### src/rtl/mc_ctrl_pkg.sv
// ============================================================================
//  Module      : mc_ctrl_pkg
//  Description : Shared types and encodings for the multicycle MIPS controller.
//                Optional BNEEX state is gated by MC_CONTROLLER_BNE_EN.
//  Revision    : 1.0 - initial release
// ============================================================================
`default_nettype none

package mc_ctrl_pkg;

    typedef enum logic [3:0] {
        FETCH   = 4'd0,
        DECODE  = 4'd1,
        MEMADR  = 4'd2,
        MEMRD   = 4'd3,
        MEMWB   = 4'd4,
        MEMWR   = 4'd5,
        RTYPEEX = 4'd6,
        RTYPEWB = 4'd7,
        BEQEX   = 4'd8,
        ADDIEX  = 4'd9,
        ADDIWB  = 4'd10,
`ifdef MC_CONTROLLER_BNE_EN
        JEX     = 4'd11,
        BNEEX   = 4'd12
`else
        JEX     = 4'd11
`endif
    } state_t;

    localparam logic [5:0] OP_LW    = 6'b100011;
    localparam logic [5:0] OP_SW    = 6'b101011;
    localparam logic [5:0] OP_RTYPE = 6'b000000;
    localparam logic [5:0] OP_BEQ   = 6'b000100;
    localparam logic [5:0] OP_ADDI  = 6'b001000;
    localparam logic [5:0] OP_J     = 6'b000010;
    localparam logic [5:0] OP_BNE   = 6'b000101;

    localparam logic [1:0] ALUOP_ADD   = 2'b00;
    localparam logic [1:0] ALUOP_SUB   = 2'b01;
    localparam logic [1:0] ALUOP_FUNCT = 2'b10;

    localparam logic [1:0] SRCB_RD2   = 2'b00;
    localparam logic [1:0] SRCB_FOUR  = 2'b01;
    localparam logic [1:0] SRCB_IMM   = 2'b10;
    localparam logic [1:0] SRCB_IMMSH = 2'b11;

    localparam logic [1:0] PCSRC_ALU    = 2'b00;
    localparam logic [1:0] PCSRC_ALUOUT = 2'b01;
    localparam logic [1:0] PCSRC_JUMP   = 2'b10;

    // fetch marks strobes that must be qualified by mem_ready
    typedef struct packed {
        logic       fetch;
        logic       pcwrite;
        logic       branch;
        logic       branch_ne;
        logic       irwrite;
        logic       memwrite;
        logic       regwrite;
        logic       iord;
        logic       alusrca;
        logic       regdst;
        logic       memtoreg;
        logic [1:0] alusrcb;
        logic [1:0] pcsrc;
        logic [1:0] aluop;
    } ctrl_t;

endpackage

`default_nettype wire

### src/rtl/mc_ctrl_outdec.sv
// ============================================================================
//  Module      : mc_ctrl_outdec
//  Description : Combinational state-to-control-word decode (Moore outputs).
//                BNEEX decode present only with MC_CONTROLLER_BNE_EN.
//  Revision    : 1.0 - initial release
// ============================================================================
`default_nettype none

module mc_ctrl_outdec
    import mc_ctrl_pkg::*;
(
    input  state_t i_state,
    output ctrl_t  o_ctrl
);

    always_comb begin
        o_ctrl = '0;
        case (i_state)
            FETCH: begin
                o_ctrl.fetch   = 1'b1;
                o_ctrl.irwrite = 1'b1;
                o_ctrl.pcwrite = 1'b1;
                o_ctrl.alusrcb = SRCB_FOUR;
                o_ctrl.aluop   = ALUOP_ADD;
                o_ctrl.pcsrc   = PCSRC_ALU;
            end
            DECODE: begin
                o_ctrl.alusrcb = SRCB_IMMSH;
                o_ctrl.aluop   = ALUOP_ADD;
            end
            MEMADR, ADDIEX: begin
                o_ctrl.alusrca = 1'b1;
                o_ctrl.alusrcb = SRCB_IMM;
            end
            MEMRD: o_ctrl.iord = 1'b1;
            MEMWB: begin
                o_ctrl.memtoreg = 1'b1;
                o_ctrl.regwrite = 1'b1;
            end
            MEMWR: begin
                o_ctrl.iord     = 1'b1;
                o_ctrl.memwrite = 1'b1;
            end
            RTYPEEX: begin
                o_ctrl.alusrca = 1'b1;
                o_ctrl.alusrcb = SRCB_RD2;
                o_ctrl.aluop   = ALUOP_FUNCT;
            end
            RTYPEWB: begin
                o_ctrl.regdst   = 1'b1;
                o_ctrl.regwrite = 1'b1;
            end
            BEQEX: begin
                o_ctrl.alusrca = 1'b1;
                o_ctrl.aluop   = ALUOP_SUB;
                o_ctrl.pcsrc   = PCSRC_ALUOUT;
                o_ctrl.branch  = 1'b1;
            end
`ifdef MC_CONTROLLER_BNE_EN
            BNEEX: begin
                o_ctrl.alusrca   = 1'b1;
                o_ctrl.aluop     = ALUOP_SUB;
                o_ctrl.pcsrc     = PCSRC_ALUOUT;
                o_ctrl.branch    = 1'b1;
                o_ctrl.branch_ne = 1'b1;
            end
`endif
            ADDIWB: o_ctrl.regwrite = 1'b1;
            JEX: begin
                o_ctrl.pcsrc   = PCSRC_JUMP;
                o_ctrl.pcwrite = 1'b1;
            end
            default: o_ctrl = '0;
        endcase
    end

endmodule

`default_nettype wire

### src/rtl/mc_controller.sv
// ============================================================================
//  Module      : mc_controller
//  Description : Multicycle MIPS main controller: state register, next-state
//                logic and mem_ready/zero gating. MC_CONTROLLER_BNE_EN adds bne.
//  Revision    : 1.0 - initial release
// ============================================================================
`default_nettype none

module mc_controller
    import mc_ctrl_pkg::*;
#(
    parameter int BITLENGTH = 32
) (
    input  logic       clk,
    input  logic       reset_n,
    input  logic [5:0] op,
    input  logic       zero,
    input  logic       mem_ready,
    output logic       pcen,
    output logic       memwrite,
    output logic       irwrite,
    output logic       regwrite,
    output logic       iord,
    output logic       alusrca,
    output logic       regdst,
    output logic       memtoreg,
    output logic [1:0] alusrcb,
    output logic [1:0] pcsrc,
    output logic [1:0] aluop,
    output logic       illegal_op,
    output logic [3:0] state_o
);

    state_t r_state;
    state_t w_next;
    ctrl_t  w_ctrl;
    logic   w_illegal;
    logic   w_pcwrite;

    always_ff @(posedge clk or negedge reset_n) begin
        if (!reset_n) r_state <= FETCH;
        else          r_state <= w_next;
    end

    always_comb begin
        w_next    = FETCH;
        w_illegal = 1'b0;
        case (r_state)
            FETCH:   w_next = mem_ready ? DECODE : FETCH;
            DECODE: begin
                case (op)
                    OP_LW, OP_SW: w_next = MEMADR;
                    OP_RTYPE:     w_next = RTYPEEX;
                    OP_BEQ:       w_next = BEQEX;
                    OP_ADDI:      w_next = ADDIEX;
                    OP_J:         w_next = JEX;
`ifdef MC_CONTROLLER_BNE_EN
                    OP_BNE:       w_next = BNEEX;
`endif
                    default: begin
                        w_illegal = 1'b1;
                        w_next    = FETCH;
                    end
                endcase
            end
            MEMADR:  w_next = (op == OP_SW) ? MEMWR : MEMRD;
            MEMRD:   w_next = mem_ready ? MEMWB : MEMRD;
            MEMWR:   w_next = mem_ready ? FETCH : MEMWR;
            RTYPEEX: w_next = RTYPEWB;
            ADDIEX:  w_next = ADDIWB;
            default: w_next = FETCH;
        endcase
    end

    mc_ctrl_outdec u_outdec (
        .i_state (r_state),
        .o_ctrl  (w_ctrl)
    );

    // Fetch strobes wait on memory; branch polarity flips for bne
    always_comb begin
        w_pcwrite  = w_ctrl.pcwrite & (mem_ready | ~w_ctrl.fetch);
        pcen       = w_pcwrite | (w_ctrl.branch & (zero ^ w_ctrl.branch_ne));
        irwrite    = w_ctrl.irwrite & mem_ready;
        memwrite   = w_ctrl.memwrite;
        regwrite   = w_ctrl.regwrite;
        iord       = w_ctrl.iord;
        alusrca    = w_ctrl.alusrca;
        regdst     = w_ctrl.regdst;
        memtoreg   = w_ctrl.memtoreg;
        alusrcb    = w_ctrl.alusrcb;
        pcsrc      = w_ctrl.pcsrc;
        aluop      = w_ctrl.aluop;
        illegal_op = w_illegal;
        state_o    = r_state;
    end

endmodule

`default_nettype wire
### config.mk
export PLATFORM = ihp-sg13g2
export DESIGN_NAME = mc_controller
export DESIGN_NICKNAME = d
export VERILOG_FILES = /design/src/rtl/mc_ctrl_pkg.sv /design/src/rtl/mc_ctrl_outdec.sv /design/src/rtl/mc_controller.sv
export SDC_FILE = /design/constraint.sdc
export NUM_CORES = 1
export LEC_CHECK = 0
export BUFFER_PORTS_ARGS = -buffer_cell sg13g2_buf_4
export CAP_MARGIN = 20
export CORE_AREA = 18 18 81 84
export CTS_BUF_LIST = sg13g2_buf_4 sg13g2_buf_8
export DETAILED_ROUTE_END_ITERATION = 16
export DIE_AREA = 0 0 99 102
export PLACE_DENSITY = 0.55
export SLEW_MARGIN = 15
export SYNTH_ARGS = -nofsm -noshare
export SYNTH_HDL_FRONTEND = slang
export SYNTH_SLANG_ARGS = --single-unit
export TNS_END_PERCENT = 1
### constraint.sdc
create_clock -name clk -period 1.04 [get_ports clk]
set_input_delay 0.104 -clock clk [delete_from_list [all_inputs] [get_ports clk]]
set_output_delay 0.104 -clock clk [all_outputs]
set_load 0.02 [all_outputs]
==> results of run 1 <==
==> cell usage in the layout, fill, tap and decap left out, drive strengths merged, types with 3 or more instances in the layout <==
cell type	synthesis	routed
or2	3	3
a21oi	4	4
nand2	5	5
nand3	3	3
nor3	9	9
nand2b	3	3
buf	5	42
nor2	11	11
o21ai	8	8
nor2b	3	3
dfrbpq	4	4
inv	7	7
==> cell type report <==
class	count	share of cell area
Clock buffer	3	0.02952
Inverter	7	0.02706
Multi-Input combinational cell	63	0.4551
Sequential cell	4	0.1353
Timing Repair Buffer	39	0.3530
==> stage by stage <==
step / power [W] / setup WS [ns]
2_1_floorplan: 0.0007643 / 0.06885
3_3_place_gp: 0.001052 / 0.1265
3_5_place_dp: 0.001048 / 0.1512
5_1_grt: 0.001309 / -0.01028
6_report: 0.001213 / 0.04796
4_1_cts: 0.001202 / 0.005804
==> worst paths after layout <==
path                       cells after the start  slack [ns]                  from              endpoint
max in group asynchronous                      1        0.88               reset_n  state_o[2]$_DFF_PN0_
hold reg to reg                                3        0.38  state_o[2]$_DFF_PN0_  state_o[3]$_DFF_PN0_
setup / recovery                               5        0.05  state_o[3]$_DFF_PN0_            illegal_op
min in group clk                               4        0.20                 op[4]  state_o[0]$_DFF_PN0_
hold / removal                                 1        0.14               reset_n  state_o[1]$_DFF_PN0_
setup reg to reg                               5        0.24  state_o[0]$_DFF_PN0_  state_o[2]$_DFF_PN0_
==> worst max-delay path, stage by stage (launching register included) <==
cell and delay, ns:
dfrbpq_2 0.22, buf_4 0.11, nor2_2 0.08, and2_1 0.11
and3_1 0.12, buf_4 0.10
==> logic make-up (layout without fill, tap and decap cells) <==
kind of cell           count (synthesis)  count (layout)  synth area share
AO/OA/AOI/OAI                         17              17            0.1755
buffers and inverters                 12              49            0.1349
multiplexers                           2               2           0.03697
XOR/XNOR                               2               2           0.02958
flip-flops                             4               4            0.1996
AND/OR/NAND/NOR                       42              42            0.4233
==> per-layer routing <==
layer   wire length, um  up-vias  track usage
Metal2             1541      258       0.1063
Metal3              930        2      0.04831
Metal5                0        -            0
Metal4                5        0            0
Metal1                -      347            -
==> power groups by stage <==
stage	sequential, W	clock (W)	combinational [W]
final	0.000301	0.000148	0.000764
after floorplan	0.000323	0	0.000441
after CTS	0.000299	0.000150	0.000753
after global routing	0.000307	0.000162	0.000839
after detailed placement	0.000299	0	0.000748
after global placement	0.000296	0	0.000756
==> what timing repair did <==
item	CTS	global route
hold buffers	0	0
gates resized for setup	2	6
endpoints found under the setup margin	3	9
setup buffers	0	3
==> metrics.md, run 1 <==
| Metric | Value |
|---|---|
| Post-Synthesis Cells | roughly 80 |
| Gr usage total | 0.03713 |
| Post-synth top cells | 10 x nor2_1, 8 x o21ai_1, 6 x inv_1, 6 x nor3_1, 5 x nand2_1 |
| Worst IR Drop VDD | 5.257 mV |
| Initial drt markers | between 40 and 50 |
| RePlAce Congestion | just over 0.5 |
| HPWL Detailed | ~2100 um |
| Comb power frac | 0.630 |
| Vias/cell | between 5 and 6 |
| Initial cell density of the core | 0.2448 |
| Worst Setup Start Kind | flop |
| Dpl cell area | between 1000 and 1500 sq um |
| Drt wl/cell | ~21 um |
| Critical-path maximum fanout | 8 |
| Setup_tns | 0 ns |
| H-tree lvl count | 1 |
| Via count | 607 |
| CTS tree | built |
| Power per cell area | between 800 and 900 nW/um^2 |
| Cell with the most instances after synthesis | nor2_1 |
| Worst EP arrival | 0.89 ns |
| Slew HR | 0.9484 |
| Max-cap viol count | 0 |
| Filler cells | 282 |
| Final hold violations | 0 |
| Max-slew violations | 0 |
| PortBufs | 28 |
| Cell taking the most area after synthesis | dfrbpq_1 |
| Initial antenna violation count | 0 |
| Number of global-route vias before repair | 660 |
| Seq pwr share | 0.248 |
| Net Sw Power | roughly 0.00046 W |
| Nets | about 130 |
| Peak Freq | 1008 MHz |
| Max-fanout violation count | 0 |
| Final instance area | ~1500 sq um |
| Mapped cell area | approximately 1000 sq um |
| Synth Register Bits | 4 |
| Congestion Overflow GR | 0 |
| Number of routed nets with antenna violations | 0 |
| First drt pass iteration count | 3 |
| Synthesis Warnings | 1 |
| RSZ-0062 raised after global routing | true |
| Storage element area | between 150 and 200 sq um |
| Share of layout cells above drive strength 1 | 0.4397 |
| Clk_skew | around 0.0011 ns |
| Min Hold Slack | approximately 0.14 ns |
| TAP cells | 0 |
| Die height | approximately 100 um |
| Slew at the pin closest to its max-slew limit | 0.1295 ns |
| Sw frac | 0.3819 |
| Io pins | 29 |
| DRC Markers | 0 |
| Post-Syn Nets | between 80 and 90 |
| Root Buffer | buf_4 |
| Post-Syn Area per Cell | between 10 and 15 sq um |
| Int Pwr | 0.0007496 W |
| Fin crit period | 0.9920 ns |
| First-pass GRT wire length | about 4200 um |
| Synth top area share | 0.1996 |
| Rows | 17 |
| Critical path class | reg -> out |
| Outcome | complete, no violations |
| Largest register FFs | 4 |
| Area of the multi-input gates | 671.3 sq um |
| Hold Path Class | in -> async |
| Final setup viols | 0 |
| Cts bufs inserted | 3 |
| Largest net degree at the start of global routing | 9 |
| Post-synthesis sequential area ratio | 0.1996 |
| Die X | about 99 um |
| Core area | 4010 sq um |
| # placed instances | 110 |
| Util after Layout | 0.3679 |
| CTS Buffer Depth | 2 |
| Worst-Skew Late Latency | approximately 0.15 ns |
| Req. time, crit path | between 0.9 and 1 ns |
| Critical path endpoint category | output pin |
| TritonCTS Sinks | 4 |
| Synth top area cells | dfrbpq_1 20%, nor2_1 7.4%, o21ai_1 7.4% |
| Register clock-pin slew on the reported worst setup and hold paths | about 0.030 ns |
| Crit share post-route | 0.9539 |
| Layout Cells excl Fill | approximately 120 |
| Leakage | 165.9 nW |
| Die ar. | about 10,000 sq um |
| Top FF cell, synth | dfrbpq_1 |
| Final WL | approximately 2500 um |
| Clk pwr share | 0.122 |
| Distinct cells, synth | 27 |
| Area growth from synthesis to layout | 50.28% |
| Antenna diodes | 0 |
Power figures use the tool's default switching activity.
==> inputs of run 2 (changes only) <==
- GPL_ROUTABILITY_DRIVEN: unset -> 0
- PLACE_DENSITY: 0.55 -> unset
- SYNTH_HIERARCHICAL: unset -> 1
==> metrics.md, run 2 <==
| Metric | Value |
|---|---|
| Outcome | complete, no violations |
| Io pins | 29 (unchanged) |
| R2r worst-path depth | 6 (+1) |
| TAP cells | 0 (unchanged) |
| Worst Setup Start Kind | flop |
| Max-fanout violation count | 0 (unchanged) |
| Cell taking the most area after synthesis | dfrbpq_1 |
| Fin crit period | 0.9922 ns (+0.0002075 ns) |
| Critical-path maximum fanout | 8 (unchanged) |
| Req. time, crit path | 0.94 ns (about the same) |
| Min Hold Slack | 0.1324 ns (-0.004007 ns) |
| Initial drt markers | 69 (+68%) |
| Most used cell, CP | buf_8 |
| Worst-Skew Late Latency | 0.16 ns (about the same) |
| Hold Path Class | in -> async |
| Final hold violations | 0 (unchanged) |
| Share of layout cells above drive strength 1 | 0.4308 (-0.008886) |
| Post-synth top cells | 10 x inv_1, 8 x nand2b_1, 8 x nor2_1, 6 x a21oi_1, 6 x nor3_1 |
| Power per cell area | 1082 nW/um^2 (+32%) |
| Rows | 17 (unchanged) |
| First-pass GRT wire length | 3974 um (-6.1%) |
| Gr usage total | 0.03598 (-0.001147) |
| Die ar. | 10,100 sq um (unchanged) |
| Congestion Overflow GR | 0 (unchanged) |
| Die height | 102 um (unchanged) |
| PortBufs | 28 (unchanged) |
| Synth top area share | 0.1950 (-0.004685) |
| Critical path endpoint category | output pin |
| H-tree lvl count | 1 (unchanged) |
| Via count | 672 (+11%) |
| Cell with the most instances after synthesis | inv_1 |
| Worst EP arrival | 0.89 ns (about the same) |
| Slowest stage delay, CP | 0.19 ns (-0.03 ns) |
| Commonest non-fill, non-tap cell in the layout | buf_4 |
| Largest net degree at the start of global routing | 9 (unchanged) |
| Reg2Reg Setup Slack | 0.11 ns (-0.13 ns) |
| Synthesis Warnings | 4 (+3) |
| Synth Register Bits | 4 (unchanged) |
| Worst IR Drop VDD | 13.51 mV (+160%) |
| Antenna diodes | 0 (unchanged) |
| Post-Syn Area per Cell | 11.55 sq um (-7.0%) |
| R2r endpoint | state_o[0]$_DFF_PN0_ |
| RSZ-0062 raised after global routing | true |
| Slowest cell on crit path | dfrbpq_2 |
| Final WL | 2592 um (+4.6%) |
| Vias/cell | 5.169 (-1.2%) |
| Distinct cells, synth | 29 (+7.4%) |
| Reg2Reg Launch Point | state_o[1]$_DFF_PN0_ |
| Commonest non-fill, non-tap cells in the layout | 30 x buf_4, 10 x inv_1, 9 x buf_1 |
| TritonCTS Sinks | 4 (unchanged) |
| Initial cell density of the core | 0.2507 (+0.005883) |
| Nets | 141 (+10%) |
| Register clock-pin slew on the reported worst setup and hold paths | 0.03 ns (about the same) |
| Critical path class | reg -> out |
| CTS Buffer Depth | 2 (unchanged) |
| Mapped cell area | 1005 sq um (+2.4%) |
| Leakage | 161.2 nW (-2.9%) |
| Number of global-route vias before repair | 658 (-0.30%) |
| Dpl cell area | 1450 sq um (+5.0%) |
| Die X | 99 um (unchanged) |
| Slew at the pin closest to its max-slew limit | 0.2123 ns (+0.08286 ns) |
| Clk_skew | 0.003106 ns (+0.002051 ns) |
| Area growth from synthesis to layout | 61.91% |
| Core area | 4010 sq um (unchanged) |
| Post-synthesis sequential area ratio | 0.1950 (-0.004685) |
| CTS tree | built |
| Synth top area cells | dfrbpq_1 19%, nand2b_1 7.2%, nor2_1 5.8% |
| HPWL Detailed | 2138 um (about the same) |
| First drt pass iteration count | 4 (+1) |
| Post-Syn Nets | 97 (+9.0%) |
| Max-slew violations | 0 (unchanged) |
| Final instance area | 1628 sq um (+10%) |
| Slew HR | 0.9153 (-0.03305) |
| Max-cap viol count | 0 (unchanged) |
| Final setup viols | 0 (unchanged) |
| Cts bufs inserted | 3 (unchanged) |
| DRC Markers | 0 (unchanged) |
| Number of routed nets with antenna violations | 0 (unchanged) |
| Post-Synthesis Cells | 87 (+10%) |
| Initial antenna violation count | 0 (unchanged) |
| Drt wl/cell | 19.94 um (-6.6%) |
| Top FF cell, synth | dfrbpq_1 |
| Largest register FFs | 4 (unchanged) |
| Crit-path cells | buf_8, nor2_2, and2_1, nand2b_1, a22oi_1, inv_1, buf_8 |
| Peak Freq | 1008 MHz (about the same) |
| Root Buffer | buf_4 |
| Crit share post-route | 0.9541 (about the same) |
run 2: final cells by class:
class | instances | area, sq um
Tie cell | 1 | 7.258
Clock inverter | 1 | 5.443
Multi-Input combinational cell | 67 | 723.9
Clock buffer | 3 | 43.55
Timing Repair Buffer | 44 | 587.9
Inverter | 10 | 56.25
Sequential cell | 4 | 203.2
Fill cell | 261 | 2382
run 2: how the worst max path moves through the flow:
stage | startpoint | slack [ns] | to | depth (start not counted)
6_report | state_o[1]$_DFF_PN0_ | 0.05 | pcen | 7
2_1_floorplan | state_o[1]$_DFF_PN0_ | 0.02 | pcen | 5
5_1_grt | state_o[1]$_DFF_PN0_ | -0.01 | pcen | 7
3_5_place_dp | state_o[1]$_DFF_PN0_ | 0.10 | pcen | 7
3_3_place_gp | state_o[2]$_DFF_PN0_ | 0.11 | state_o[2]$_DFF_PN0_ | 4
4_1_cts | state_o[3]$_DFF_PN0_ | 0.009 | regwrite | 5
run 2: power breakdown:
part           internal [W]  total, W  switching (W)
Clock              0.000108  0.000152      0.0000441
Sequential         0.000299  0.000345      0.0000462
Combinational      0.000664   0.00126       0.000599
run 2: kinds of logic (layout without fill, tap and decap cells):
family	after synthesis	after routing	synth area share
flip-flops	4	4	0.1950
AO/OA/AOI/OAI	16	16	0.1624
AND/OR/NAND/NOR	47	47	0.4675
XOR/XNOR	3	3	0.04332
other	1	1	0.007221
buffers and inverters	15	58	0.1065
multiplexers	1	1	0.01805
run 2: timing repair:
| item | in CTS | in global routing |
|---|---|---|
| hold buffers | 0 | 0 |
| pin swaps | 0 | 5 |
| cloned | 0 | 0 |
| resized for setup | 7 | 8 |
| endpoints found under the setup margin | 2 | 2 |
| setup buffers | 1 | 6 |
run 2: metal layers:
metal	global-route usage	routed length [um]	vias up	share of wire
Metal1	-	-	382	-
Metal2	0.1016	1657	284	0.64
Metal3	0.04794	916	6	0.35
Metal4	0	18	0	0.0069
Metal5	0	0	-	0
run 2: per-stage QoR:
step | util | setup slack [ns] | total power (W) | setup TNS, ns | instances
2_1_floorplan | - | 0.01549 | 0.0009771 | 0 | 87
3_3_place_gp | 0.3615 | 0.1137 | 0.001415 | 0 | 119
3_5_place_dp | 0.3615 | 0.1046 | 0.001429 | 0 | 119
4_1_cts | 0.3824 | 0.008601 | 0.001642 | 0 | 124
5_1_grt | 0.4059 | -0.01258 | 0.001885 | -0.01258 | 130
6_report | 0.4059 | 0.04775 | 0.001760 | 0 | 130
run 2: worst max-delay path: cells and delay by family, from the launching register on:
| kind | cells | cell delay (ns) |
|---|---|---|
| DFF | 1 | 0.19 |
| buffers and inverters | 3 | 0.22 |
| AOI/OAI and AO/OA | 1 | 0.08 |
| and+or+nand+nor | 3 | 0.24 |
==> inputs of run 3 (changes only) <==
- BUFFER_PORTS_ARGS: -buffer_cell sg13g2_buf_4 -> unset
- CORE_AREA: 18 18 81 84 -> 24 24 87 90
- DIE_AREA: 0 0 99 102 -> 0 0 111 114
- DONT_BUFFER_PORTS: unset -> 1
==> metrics.md, run 3 (synthesis results as in run 2) <==
| Metric | Value |
|---|---|
| Outcome | complete, no violations |
| CTS Buffer Depth | 2 (unchanged) |
| Net Sw Power | 0.0006650 W (-3.5%) |
| Final setup viols | 0 (unchanged) |
| Critical-path maximum fanout | 8 (unchanged) |
| Slew at the pin closest to its max-slew limit | 0.2266 ns (+0.01428 ns) |
| R2r endpoint | state_o[2]$_DFF_PN0_ |
| TAP cells | 0 (unchanged) |
| Critical path class | reg -> out |
| Peak Freq | 968.6 MHz (-3.9%) |
| Core area | 3803 sq um (-5.2%) |
| First drt pass iteration count | 4 (unchanged) |
| Slew HR | 0.9096 (-0.005694) |
| Worst EP arrival | 0.93 ns (+0.04 ns) |
| Number of routed nets with antenna violations | 0 (unchanged) |
| Worst-Skew Late Latency | 0.16 ns (about the same) |
| Gr usage total | 0.02958 (-0.006402) |
| Layout Cells excl Fill | 109 (-16%) |
| RSZ-0062 raised after global routing | true |
| CTS tree | built |
| Setup Fix Bufs, Post-CTS | 0 (-1) |
| Critical path endpoint category | output pin |
| Largest net degree at the start of global routing | 9 (unchanged) |
| Util after Layout | 0.3302 (-0.07573) |
| Io pins | 29 (unchanged) |
| Slowest stage delay, CP | 0.23 ns (+0.04 ns) |
| Via count | 659 (-1.9%) |
| Initial drt markers | 45 (-35%) |
| Rows | 16 (-1) |
| R2r worst-path depth | 5 (-1) |
| Min Hold Slack | 0.04126 ns (-0.09110 ns) |
| Filler cells | 273 (+4.6%) |
| Reg2Reg Setup Slack | 0.10 ns (about the same) |
| Top Usage Layer GRT | Metal2 |
| Seq pwr share | 0.247 (+0.051) |
| Largest register FFs | 4 (unchanged) |
| Initial cell density of the core | 0.2643 (+0.01363) |
| Initial antenna violation count | 0 (unchanged) |
| Commonest non-fill, non-tap cells in the layout | 14 x buf_1, 10 x inv_1, 8 x nor2_1, 8 x nand2b_1 |
| Final WL | 2824 um (+9.0%) |
| Worst IR Drop VDD | 5.482 mV (-59%) |
| Vias/cell | 6.046 (+17%) |
| Die ar. | 12,650 sq um (+25%) |
| Die height | 114 um (+12%) |
| Global-route Metal2 utilization | 0.09024 (-0.01131) |
| Area growth from synthesis to layout | 24.91% |
| Sw frac | 0.4530 (+0.06160) |
| Leakage | 162.4 nW (+0.72%) |
| TritonCTS Sinks | 4 (unchanged) |
| Root Buffer | buf_4 |
| Register clock-pin slew on the reported worst setup and hold paths | 0.03 ns (about the same) |
| Routing usage on Metal3 | 0.03581 (-0.01213) |
| Family with the most delay on the worst path | simple AND/OR/NAND/NOR gates |
| First-pass GRT wire length | 4032 um (+1.5%) |
| Crit share post-route | 0.9927 (+0.03860) |
| Max-cap viol count | 0 (unchanged) |
| Power per cell area | 1169 nW/um^2 (+8.1%) |
| PortBufs | 0 (-100%) |
| Share of layout cells above drive strength 1 | 0.2569 (-0.1739) |
| Grt Metal4 use | 0 (unchanged) |
| WP buf/inv | 2 (-1) |
| Slowest cell on crit path | dfrbpq_2 |
| Reg2Reg Launch Point | state_o[0]$_DFF_PN0_ |
| Worst Setup Start Kind | flop |
| Congestion Overflow GR | 0 (unchanged) |
| Clk_skew | 0.004754 ns (+0.001648 ns) |
| Comb power frac | 0.649 (-0.069) |
| Nets | 120 (-15%) |
| Max-fanout violation count | 0 (unchanged) |
| # placed instances | 105 (-12%) |
| Commonest non-fill, non-tap cell in the layout | buf_1 |
| Max-slew violations | 0 (unchanged) |
| DRC Markers | 0 (unchanged) |
| Clk pwr share | 0.104 (+0.018) |
| Req. time, crit path | 0.94 ns (about the same) |
| HPWL Detailed | 2297 um (+7.4%) |
| Final hold violations | 0 (unchanged) |
| Antenna diodes | 0 (unchanged) |
| Cts bufs inserted | 3 (unchanged) |
| Number of global-route vias before repair | 606 (-7.9%) |
| Int Pwr | 0.0008027 W (-25%) |
| Fin crit period | 1.032 ns (+0.04015 ns) |
| Crit-path cells | buf_8, nor2_1, and2_1, nand2b_1, a22oi_1, inv_2 |
| H-tree lvl count | 1 (unchanged) |
| Die X | 111 um (+12%) |
| Drt wl/cell | 25.91 um (+30%) |
| Hold Path Class | in -> async |
==> run 3: power by group through the flow <==
stage | logic [W] | registers [W] | clock network, W
6_report | 0.000952 | 0.000363 | 0.000153
5_1_grt | 0.00104 | 0.000376 | 0.000164
4_1_cts | 0.000926 | 0.000360 | 0.000156
3_5_place_dp | 0.000919 | 0.000355 | 0
3_3_place_gp | 0.000893 | 0.000348 | 0
2_1_floorplan | 0.000558 | 0.000419 | 0
==> run 3: metrics by stage <==
stage	setup TNS [ns]	instance area, sq um	power [W]	setup slack, ns
2_1_floorplan	0	1018	0.0009771	0.01549
3_3_place_gp	0	1170	0.001241	0.1226
3_5_place_dp	0	1170	0.001274	0.08219
4_1_cts	0	1227	0.001443	0.001814
5_1_grt	-0.1655	1256	0.001581	-0.05625
6_report	0	1256	0.001468	0.007606
==> run 3: layer usage <==
| layer | share of wire | routed length (um) |
|---|---|---|
| Metal2 | 0.65 | 1828 |
| Metal3 | 0.32 | 913 |
| Metal4 | 0.029 | 83 |
| Metal5 | 0 | 0 |
==> run 3: area by class of cell <==
cell class / instances / area (sq um) / share of cell area
clock inverter: 1 / 5.443 / 0.004335
multi-input combinational: 67 / 723.9 / 0.5766
inverter: 10 / 56.25 / 0.04480
sequential: 4 / 201.4 / 0.1604
tie: 1 / 7.258 / 0.005780
clock buffer: 3 / 43.55 / 0.03468
timing repair buffer: 23 / 217.7 / 0.1734
==> run 3: worst max path at each step <==
stage / from / cells past startpoint / to
2_1_floorplan: state_o[1]$_DFF_PN0_ / 5 / pcen
3_3_place_gp: state_o[1]$_DFF_PN0_ / 6 / pcen
3_5_place_dp: state_o[0]$_DFF_PN0_ / 4 / regwrite
4_1_cts: state_o[0]$_DFF_PN0_ / 4 / regwrite
5_1_grt: state_o[1]$_DFF_PN0_ / 6 / pcen
6_report: state_o[1]$_DFF_PN0_ / 6 / pcen
==> run 3: timing repair <==
item,4_1_cts,5_1_grt
pin swaps,0,0
hold buffers,0,0
setup endpoints to repair,9,8
resized for setup,4,7
